## config.mk

```make
export PLATFORM = asap7
export DESIGN_NAME = int16_to_fpa_conv
export DESIGN_NICKNAME = d
export VERILOG_FILES = /design/src/rtl/int16_to_fpa_conv.sv
export SDC_FILE = /design/constraint.sdc
export NUM_CORES = 1
export LEC_CHECK = 0
export ABC_AREA = 1
export BUFFER_PORTS_ARGS = -buffer_cell BUFx2_ASAP7_75t_R
export CORE_AREA = 2 2 11.1 10.4
export CORNER = TC
export DETAILED_ROUTE_END_ITERATION = 8
export DIE_AREA = 0 0 13.1 12.4
export PLACE_DENSITY = 0.87
export SYNTH_ARGS = -nofsm -noshare
export SYNTH_HDL_FRONTEND = slang
export SYNTH_SLANG_ARGS = --single-unit
```

## constraint.sdc

```tcl
# times in ps, capacitances in fF
create_clock -name clk_34 -period 412 [get_ports clk_34]
set_clock_uncertainty 15 [all_clocks]
set_input_delay 82.4 -clock clk_34 [delete_from_list [all_inputs] [get_ports clk_34]]
set_output_delay 82.4 -clock clk_34 [all_outputs]
set_load 2 [all_outputs]
```

## src/rtl/int16_to_fpa_conv.sv

```systemverilog
// int16_to_fpa_conv
// Sequential converter from a signed 16-bit two's-complement integer to an
// IEEE754 half-precision value (1 sign / 5 exponent / 10 mantissa bits).
// It normalises the magnitude with one left shift per cycle and uses
// valid/ready handshakes on both the input and the output side.
//
// Ports:
//   clk_34          clock; all state updates happen on the rising edge
//   rst_34          synchronous, active-high reset
//   Int_In_34       signed operand
//   In_Valid_34     operand valid
//   In_Ready_34     converter can accept an operand (high only in IDLE)
//   FPOUT_34        FP16 result {sign, exp[4:0], mant[9:0]}
//   Out_Valid_34    result and flags are valid
//   Out_Ready_34    consumer accepts the result
//   Inexact_Flag_34 nonzero bits were discarded or rounded
//   Zero_Flag_34    operand was zero
//
// Build option:
//   FPA_CONV_RNE_EN  when defined, PACK rounds to nearest-even;
//                    otherwise the magnitude is truncated toward zero.
module int16_to_fpa_conv #(
  parameter int unsigned BIAS = 15
) (
  input  logic        clk_34,
  input  logic        rst_34,
  input  logic [15:0] Int_In_34,
  input  logic        In_Valid_34,
  output logic        In_Ready_34,
  output logic [15:0] FPOUT_34,
  output logic        Out_Valid_34,
  input  logic        Out_Ready_34,
  output logic        Inexact_Flag_34,
  output logic        Zero_Flag_34
);

  localparam int unsigned MAG_W = 16;
  localparam int unsigned EXP_W = 5;
  localparam int unsigned MAN_W = 10;
  // Exponent of a magnitude whose MSB already sits in bit 15.
  localparam logic [EXP_W-1:0] EXP_INIT = EXP_W'(15 + BIAS);

  typedef enum logic [1:0] {
    IDLE = 2'd0,
    NORM = 2'd1,
    PACK = 2'd2,
    HOLD = 2'd3
  } state_e;

  state_e             state_q, state_d;
  logic [MAG_W-1:0]   mag_q, mag_d;
  logic [EXP_W-1:0]   exp_q, exp_d;
  logic               sign_q, sign_d;
  logic [15:0]        fpout_q, fpout_d;
  logic               out_valid_q, out_valid_d;
  logic               in_ready_q, in_ready_d;
  logic               inexact_q, inexact_d;
  logic               zero_q, zero_d;

  logic [MAN_W-1:0]   mant_c;
  logic               guard_c;
  logic               sticky_c;
  logic [MAN_W-1:0]   mant_fin_c;
  logic [EXP_W-1:0]   exp_fin_c;
  logic [MAG_W-1:0]   abs_in_c;
`ifdef FPA_CONV_RNE_EN
  logic [MAN_W:0]     mant_inc_c;
`endif

  // Magnitude of the incoming operand; -32768 maps naturally to 16'h8000.
  always_comb begin
    abs_in_c = Int_In_34[15] ? MAG_W'(~Int_In_34 + 16'd1) : Int_In_34;
  end

  // Mantissa extraction and optional rounding from the normalised magnitude.
  always_comb begin
    mant_c     = mag_q[14:5];
    guard_c    = mag_q[4];
    sticky_c   = |mag_q[3:0];
    mant_fin_c = mant_c;
    exp_fin_c  = exp_q;
`ifdef FPA_CONV_RNE_EN
    mant_inc_c = {1'b0, mant_c} + (MAN_W+1)'(1);
    if (guard_c && (sticky_c || mant_c[0])) begin
      // Carry out of the mantissa bumps the exponent; max reachable is 30.
      mant_fin_c = mant_inc_c[MAN_W-1:0];
      if (mant_inc_c[MAN_W]) begin
        exp_fin_c = exp_q + EXP_W'(1);
      end
    end
`endif
  end

  // Next-state and registered-output logic.
  always_comb begin
    state_d     = state_q;
    mag_d       = mag_q;
    exp_d       = exp_q;
    sign_d      = sign_q;
    fpout_d     = fpout_q;
    out_valid_d = out_valid_q;
    inexact_d   = inexact_q;
    zero_d      = zero_q;

    unique case (state_q)
      IDLE: begin
        if (In_Valid_34 && in_ready_q) begin
          sign_d  = Int_In_34[15];
          mag_d   = abs_in_c;
          exp_d   = EXP_INIT;
          state_d = (Int_In_34 == 16'h0000) ? PACK : NORM;
        end
      end
      NORM: begin
        if (mag_q[MAG_W-1]) begin
          state_d = PACK;
        end else begin
          mag_d = {mag_q[MAG_W-2:0], 1'b0};
          exp_d = exp_q - EXP_W'(1);
        end
      end
      PACK: begin
        // A nonzero operand always leaves NORM with bit 15 set, so a zero
        // magnitude here identifies the zero operand.
        if (mag_q == '0) begin
          fpout_d   = 16'h0000;
          inexact_d = 1'b0;
          zero_d    = 1'b1;
        end else begin
          fpout_d   = {sign_q, exp_fin_c, mant_fin_c};
          inexact_d = guard_c | sticky_c;
          zero_d    = 1'b0;
        end
        out_valid_d = 1'b1;
        state_d     = HOLD;
      end
      HOLD: begin
        if (Out_Ready_34) begin
          out_valid_d = 1'b0;
          state_d     = IDLE;
        end
      end
      default: begin
        state_d = IDLE;
      end
    endcase

    in_ready_d = (state_d == IDLE);
  end

  // State and output registers.
  always_ff @(posedge clk_34) begin
    if (rst_34) begin
      state_q     <= IDLE;
      mag_q       <= '0;
      exp_q       <= '0;
      sign_q      <= 1'b0;
      fpout_q     <= 16'h0000;
      out_valid_q <= 1'b0;
      in_ready_q  <= 1'b1;
      inexact_q   <= 1'b0;
      zero_q      <= 1'b0;
    end else begin
      state_q     <= state_d;
      mag_q       <= mag_d;
      exp_q       <= exp_d;
      sign_q      <= sign_d;
      fpout_q     <= fpout_d;
      out_valid_q <= out_valid_d;
      in_ready_q  <= in_ready_d;
      inexact_q   <= inexact_d;
      zero_q      <= zero_d;
    end
  end

  assign In_Ready_34     = in_ready_q;
  assign FPOUT_34        = fpout_q;
  assign Out_Valid_34    = out_valid_q;
  assign Inexact_Flag_34 = inexact_q;
  assign Zero_Flag_34    = zero_q;

endmodule

```

==> results of run 1 <==
## per-stage QoR
step	std cells	power, mW
CTS	430	0.337
global route	430	0.347
finish	430	0.338
detailed placement	422	0.265
global placement	422	0.264
floorplan	333	0.253
## registers in the layout (all words and copies together) (netlist names)
register,flops
mag_q,16
state_q,2
In_Ready_34,1
FPOUT_34,16
exp_fin_c,5
Zero_Flag_34,1
Inexact_Flag_34,1
Out_Valid_34,1
sign_q,1
## per-layer routing
layer	wire length (um)	global-route usage [%]
M7	0	0
M6	0	0
M5	25	1.80
M4	72	1.72
M3	327	10.6
M2	293	13.0
## layout by cell type (no fill, tap or decap)
| master | synthesis | routed |
|---|---|---|
| OR3x1 | 2 | 2 |
| NOR2x2 | 1 | 1 |
| BUFx2 | 10 | 44 |
| AND3x2 | 1 | 1 |
| INVx1 | 47 | 47 |
| NAND2x1 | 34 | 34 |
| NOR2x1 | 25 | 25 |
| AOI22x1 | 1 | 1 |
| INVx3 | 2 | 2 |
| INVx4 | 1 | 1 |
| NAND3x1 | 4 | 4 |
| BUFx4f | 0 | 1 |
| DFFHQNx1 | 44 | 44 |
| AND3x1 | 10 | 10 |
| OR2x2 | 3 | 3 |
| AO21x1 | 35 | 35 |
| NAND2x2 | 3 | 3 |
| BUFx3 | 1 | 3 |
| XOR2x2 | 3 | 3 |
| BUFx10 | 0 | 2 |
| AND2x2 | 9 | 9 |
| OR4x1 | 1 | 1 |
| AOI211x1 | 1 | 1 |
| AOI21x1 | 52 | 52 |
| OA21x2 | 23 | 23 |
| AND4x1 | 1 | 1 |
| OAI21x1 | 17 | 17 |
## where the power goes
part,internal (mW),switching [mW]
Clock,0.0370,0.0410
Combinational,0.0445,0.0601
Sequential,0.143,0.0124
Total,0.225,0.113
## worst paths after layout
check	slack (ps)	depth (start not counted)	end	from
worst max-delay path	83	6	mag_q[9]	state_q[0]
worst min-delay path	35	1	FPOUT_34[1]	FPOUT_34[1]
worst max register to register	83	6	mag_q[9]	state_q[0]
worst min register to register	35	1	FPOUT_34[1]	FPOUT_34[1]
## critical path: cells and delay by family, from the launching register on
| kind | cells | cell delay (ps) |
|---|---|---|
| buf+inv | 1 | 37 |
| compound gates | 2 | 47 |
| flops | 1 | 96 |
| simple gates | 3 | 114 |
## layout make-up
class | instances | area, um^2 | area share [%]
repair buffers | 42 | 3.11 | 7.07
inverters | 50 | 2.29 | 5.21
flip-flops and latches | 44 | 12.8 | 29.2
multi-input cells | 226 | 23.1 | 52.5
well taps | 60 | 1.75 | 3.98
clock buffers | 8 | 0.889 | 2.03
## kinds of logic after synthesis
kind of cell    synth area share (%)
compound gates                  35.1
xor+xnor                        1.22
buf+inv                         8.65
flops                           32.7
simple gates                    22.4
==> metrics.yaml, run 1 <==
drv_slew: 0
cp.required_ps: 439
avgSynthCellArea_um2: 0.118
core.rowCount: 30
final.setup.worst_slack_ps: 82.5
grt_pass1_vias: 2670
rsz0062_at_grt: "false"
gp_congestion: 0.569
dpl_worst_slack_ps: 84.7
ios: 40
grt_max_degree: 24
ctsResizeCount: 0
wl_per_cell_um: 1.67
cts_root_buf: "BUFx2"
cts_buffers: 5
hold_buffers: 0
antenna-diode-count: 0
die_area_um2: 162
placeableCoreArea_um2: 73.0
post-route-period-util_pct: 80.0
netlist_area_um2: 39.3
finish.utilization_pct: 60.1
setup_total_negative_slack_ps: 0
worst_pin_slew_ps: 103
async_reset_ff_share_pct: 0
path_clk_slew_ps: 41
crit_path_end_kind: "flop"
synth_cell_types: 26
worst-setup-path-type: "flop to flop"
clk_path_buf_depth: 2
p_per_area_nw_per_um2: 7700
fill_cells: 397
synthTopCellsByArea: "DFFHQNx1 33%, AOI21x1 15%, AO21x1 7.8%"
drc: 0
hold_path_class: "flop to flop"
finalSetupViolations: 0
via_per_inst: 6.42
htreeDepth: 2
initial_core_util_pct: 53.8
crit_chain: "NOR2x2 -> NAND2x2 -> NAND2x2 -> INVx4 -> AO21x1 -> AOI21x1"
synth.most_common_cell: "AOI21x1"
status: "completed"
p_leak_nw: 35.8
grt.total_usage_pct: 5.58
start_kind: "flop"
netlist_instances: 333
synth_top_area_share_pct: 32.7
hold_ws_ps: 35.4
worst_path_max_delay_cell: "DFFHQNx1"
ant_nets: 0
vias: 2759
firstDrtPassIters: 2
relSlewSlack_pct: 67.8
synth-warning-count: 1
ys_top_cells_by_count: "52 x AOI21x1, 47 x INVx1, 44 x DFFHQNx1"
die_x_um: 13.1
clock_sinks: 44
drive_gt1_share_pct: 25.9
yosysSeqAreaShare_pct: 32.7
yosysTopAreaCell: "DFFHQNx1"
port_buffers: 39
post-dp-hpwl_um: 590
syn_nets: 353
postCtsSetupBuffers: 0
max_freq_mhz: 3040
cpPeakStageDelay_ps: 96
syn_to_final_growth_pct: 11.8
ys_seq_elements: 44
min_period_ps: 329
cap_violations: 0
clk_latency_ps: 56
ys_dominant_reg_cell: "DFFHQNx1"
ir_drop_mv: 2.19
die_y_um: 12.4
arrival_ps: 357
path_common_cell: "NAND2x2"
grt_pass1_wl_mm: 1.20
placed_area_um2: 43.0
routed_wl_um: 719
final_hold_viol_count: 0
cts_tree: "done"
crit_fanout: 18
gr-total-overflow: 0
fin_nets: 389
dr.first_iter.drc_count: 68
design_area_um2: 43.9
No activity file was read; power rests on OpenSTA's default activity.
==> inputs of run 2 (changes only) <==
Clock period 412 ps to 340 ps, I/O delays scaled along.
==> metrics.yaml, run 2 (synthesized netlist as in run 1, its figures left out) <==
fill_cells: 393  # was 397
cap_violations: 0  # unchanged
drc: 0  # unchanged
cp.required_ps: 365  # was 439 ps
relSlewSlack_pct: 68.1  # was 67.8%
path_clk_slew_ps: 40  # was 41 ps
clk_latency_ps: 56  # about the same
design_area_um2: 44.2  # was 43.9 um^2
clock_sinks: 44  # unchanged
p_per_area_nw_per_um2: 9320  # was 7700 nW/um^2
core.rowCount: 30  # unchanged
post-route-period-util_pct: 91.9  # was 80.0%
crit_buf_inv: 2  # was 1
cts_root_buf: "BUFx2"  # unchanged
final_hold_viol_count: 0  # unchanged
grt_max_degree: 25  # was 24
die_y_um: 12.4  # unchanged
hold_buffers: 0  # unchanged
die_x_um: 13.1  # unchanged
placed_area_um2: 43.3  # was 43.0 um^2
syn_to_final_growth_pct: 12.5  # was 11.8%
gp_congestion: 0.554  # was 0.569
routed_wl_um: 742  # was 719 um
gr-total-overflow: 0  # unchanged
placeableCoreArea_um2: 73.0  # unchanged
port_buffers: 39  # unchanged
worst_pin_slew_ps: 102  # was 103 ps
cpPeakStageDelay_ps: 100  # was 96 ps
ant_nets: 0  # unchanged
power.total_mw: 0.412  # was 0.338 mW
grt_pass1_wl_mm: 1.21  # was 1.20 mm
cts_buffers: 5  # unchanged
postCtsSetupBuffers: 0  # unchanged
crit_chain: "INVx1 -> NOR2x1 -> INVx1 -> AOI21x1 -> NAND2x1 -> AOI21x1"  # was NOR2x2 -> NAND2x2 -> NAND2x2 -> INVx4 -> AO21x1 -> AOI21x1
min_period_ps: 312  # was 329 ps
die_area_um2: 162  # unchanged
crit_path_end_kind: "flop"  # unchanged
grt.total_usage_pct: 5.70  # was 5.58%
drive_gt1_share_pct: 26.5  # was 25.9%
clk_path_buf_depth: 2  # unchanged
cts_tree: "done"  # unchanged
max_freq_mhz: 3200  # was 3040 MHz
vias: 2833  # was 2,759
final_cell_mix: "52 x AOI21x1, 47 x INVx1, 44 x DFFHQNx1, 44 x BUFx2, 35 x AO21x1"  # unchanged
m2_length_um: 289  # was 293 um
fin_nets: 392  # was 389
post-dp-hpwl_um: 600  # was 590 um
finalSetupViolations: 0  # unchanged
wl_per_cell_um: 1.71  # was 1.67 um
grt_pass1_vias: 2605  # was 2,670
p_leak_nw: 36.1  # was 35.8 nW
initial_core_util_pct: 53.8  # unchanged
status: "completed"  # unchanged
worst_path_max_delay_cell: "DFFHQNx1"  # unchanged
hold_path_class: "input pin to flop"  # was flop to flop
cp_top_family: "flip-flops"  # was simple AND/OR/NAND/NOR gates
arrival_ps: 338  # was 357 ps
firstDrtPassIters: 2  # unchanged
ios: 40  # unchanged
wl_m4_um: 80  # was 72 um
wl_m3_um: 348  # was 327 um
start_kind: "flop"  # unchanged
setup_total_negative_slack_ps: 0  # unchanged
worst-setup-path-type: "flop to flop"  # unchanged
antenna-diode-count: 0  # unchanged
dr.first_iter.drc_count: 79  # was 68
final_common_cell: "AOI21x1"  # unchanged
ir_drop_mv: 2.46  # was 2.19 mV
rsz0062_at_grt: "false"  # unchanged
drv_slew: 0  # unchanged
ctsResizeCount: 0  # unchanged
htreeDepth: 2  # unchanged
via_per_inst: 6.54  # was 6.42
crit_fanout: 12  # was 18
-- run 2: area by class of cell --
class,instances,area (um^2),area share [%]
Sequential cell,44,12.8,29.0
Inverter,50,2.29,5.18
Clock buffer,8,0.889,2.01
Tap cell,60,1.75,3.96
Timing Repair Buffer,45,3.37,7.62
Multi-Input combinational cell,226,23.1,52.2
-- run 2: per-layer routing --
metal  global-route usage [%]  vias up  share of wire, %
M5                       1.80        0               3.1
M6                          0        0                 0
M1                          -     1165                 -
M7                          0        -                 0
M4                       1.87       26                11
M2                       13.3     1508                39
M3                       10.8      134                47
-- run 2: through the flow --
step | setup WS (ps) | std cells | hold WS, ps | utilization, %
floorplan | 72.0 | 333 | 36.4 | -
global placement | 39.9 | 425 | 37.8 | 59.3
detailed placement | 35.0 | 425 | 38.2 | 59.3
CTS | 31.0 | 433 | 20.1 | 60.5
global route | 15.4 | 433 | 16.9 | 60.5
finish | 27.6 | 433 | 20.9 | 60.5
-- run 2: power by group --
part / total (mW) / switching (mW) / internal (mW)
clock network: 0.0943 / 0.0494 / 0.0449
registers: 0.188 / 0.0148 / 0.174
logic: 0.129 / 0.0735 / 0.0554
-- run 2: worst reg2reg max path, delay by kind of cell, from the launching register on --
kind                   cells  stage delay [ps]
AO/OA/AOI/OAI              2               62
buffers and inverters      2               55
AND/OR/NAND/NOR            2               65
flip-flops                 1              100
-- run 2: path summary, 6_finish.rpt --
kind,from,end,slack [ps],cells past startpoint
min,Out_Ready_34,Out_Valid_34,21,3
max reg2reg,state_q[0],FPOUT_34[15],28,6
min reg2reg,FPOUT_34[0],FPOUT_34[0],36,1
max,state_q[0],FPOUT_34[15],28,6
==> inputs of run 3 (changes only) <==
Settings changed: PLACE_DENSITY 0.87 to 0.85.
==> metrics.yaml, run 3 (synthesized netlist as in run 1, its figures left out) <==
status: "completed"  # unchanged
core.rowCount: 30  # unchanged
die_y_um: 12.4  # unchanged
wl_m3_um: 333  # was 348 um
p_leak_nw: 36.1  # unchanged
cp.required_ps: 366  # was 365 ps
grt_pass1_vias: 2573  # was 2,605
cpPeakStageDelay_ps: 102  # was 100 ps
clock_sinks: 44  # unchanged
antenna-diode-count: 0  # unchanged
worst_pin_slew_ps: 106  # was 102 ps
ir_drop_mv: 2.47  # was 2.46 mV
hp-start: "Out_Ready_34"  # unchanged
crit_buf_inv: 2  # unchanged
hold_buffers: 0  # unchanged
grt_pass1_wl_mm: 1.22  # was 1.21 mm
ios: 40  # unchanged
placed_area_um2: 43.3  # unchanged
drive_gt1_share_pct: 26.5  # unchanged
final_hold_viol_count: 0  # unchanged
m2_length_um: 289  # unchanged
finalSetupViolations: 0  # unchanged
wl_per_cell_um: 1.68  # was 1.71 um
cp_top_family: "flip-flops"  # unchanged
p_per_area_nw_per_um2: 9300  # was 9320 nW/um^2
routed_wl_um: 728  # was 742 um
worst_path_max_delay_cell: "DFFHQNx1"  # unchanged
final_common_cell: "AOI21x1"  # unchanged
start_kind: "flop"  # unchanged
htreeDepth: 2  # unchanged
design_area_um2: 44.2  # unchanged
path_clk_slew_ps: 40  # about the same
grt_max_degree: 25  # unchanged
grt.total_usage_pct: 5.70  # about the same
clk_latency_ps: 55  # was 56 ps
postCtsSetupBuffers: 0  # unchanged
dp_cells: 425  # unchanged
post-dp-hpwl_um: 593  # was 600 um
final_cell_mix: "52 x AOI21x1, 47 x INVx1, 44 x DFFHQNx1, 44 x BUFx2, 35 x AO21x1"  # unchanged
ant_nets: 0  # unchanged
drc: 0  # unchanged
finish.utilization_pct: 60.5  # unchanged
r2r-start: "state_q[0]"  # unchanged
cts_buffers: 5  # unchanged
wl_m4_um: 80  # unchanged
rsz0062_at_grt: "false"  # unchanged
startpoint: "state_q[0]"  # unchanged
min_period_ps: 311  # was 312 ps
worst-setup-path-type: "flop to flop"  # unchanged
clk_path_buf_depth: 2  # unchanged
drv_slew: 0  # unchanged
setup_total_negative_slack_ps: 0  # unchanged
initial_core_util_pct: 53.8  # unchanged
fin_nets: 392  # unchanged
gp_congestion: 0.546  # was 0.554
die_area_um2: 162  # unchanged
cts_root_buf: "BUFx2"  # unchanged
max_freq_mhz: 3220  # was 3200 MHz
port_buffers: 39  # unchanged
crit_path_end_kind: "flop"  # unchanged
cts_tree: "done"  # unchanged
vias: 2808  # was 2,833
die_x_um: 13.1  # unchanged
arrival_ps: 337  # was 338 ps
post-route-period-util_pct: 91.4  # was 91.9%
via_per_inst: 6.48  # was 6.54
ctsResizeCount: 0  # unchanged
relSlewSlack_pct: 66.7  # was 68.1%
crit_fanout: 12  # unchanged
dr.first_iter.drc_count: 31  # was 79
syn_to_final_growth_pct: 12.5  # unchanged
hold_path_class: "input pin to flop"  # unchanged
cap_violations: 0  # unchanged
final-instance-count-excl-fill: 433  # unchanged
gr-total-overflow: 0  # unchanged
firstDrtPassIters: 3  # was 2
crit_chain: "INVx1 -> NOR2x1 -> INVx1 -> AOI21x1 -> NAND2x1 -> AOI21x1"  # unchanged
placeableCoreArea_um2: 73.0  # unchanged
power.total_mw: 0.411  # was 0.412 mW
## run 3: cell counts in the layout (fill, tap and decap cells not counted)
No cell type changed its count.
## run 3: report_power, final
group	total [mW]	switching (mW)	leakage (nW)	internal, mW
Clock	0.0935	0.0487	1.09	0.0449
Sequential	0.188	0.0148	9.79	0.174
Combinational	0.129	0.0735	25.3	0.0554
## run 3: final cells by class
type / count / area [um^2]
inverters: 50 / 2.29
well taps: 60 / 1.75
flip-flops and latches: 44 / 12.8
multi-input cells: 226 / 23.1
repair buffers: 45 / 3.37
fillers: 411 / 28.9
clock buffers: 8 / 0.889
## run 3: final timing paths
| kind | to | slack (ps) | cells after the start |
|---|---|---|---|
| worst min-delay path | Out_Valid_34 | 19 | 3 |
| worst max register to register | FPOUT_34[10] | 29 | 6 |
| worst min register to register | FPOUT_34[2] | 35 | 1 |
| worst max-delay path | FPOUT_34[10] | 29 | 6 |
## run 3: metrics by stage
stage,hold WS [ps],setup WS [ps]
2_1_floorplan,36.4,72.0
3_5_place_dp,38.2,34.2
5_1_grt,17.9,15.8
3_3_place_gp,37.8,39.9
4_1_cts,19.1,33.4
6_report,19.1,29.2
## run 3: metal layers
metal	vias up	global-route usage, %	share of wire (%)
M6	0	0	0
M3	145	10.5	46
M5	0	1.85	3.3
M7	-	0	0
M1	1165	-	-
M2	1478	13.5	40
M4	20	2.04	11
## run 3: worst reg2reg max path: stages, from the launching register on
cell and delay (ps):
DFFHQNx1 102, INVx1 29, NOR2x1 45, INVx1 26
AOI21x1 47, NAND2x1 19, AOI21x1 15
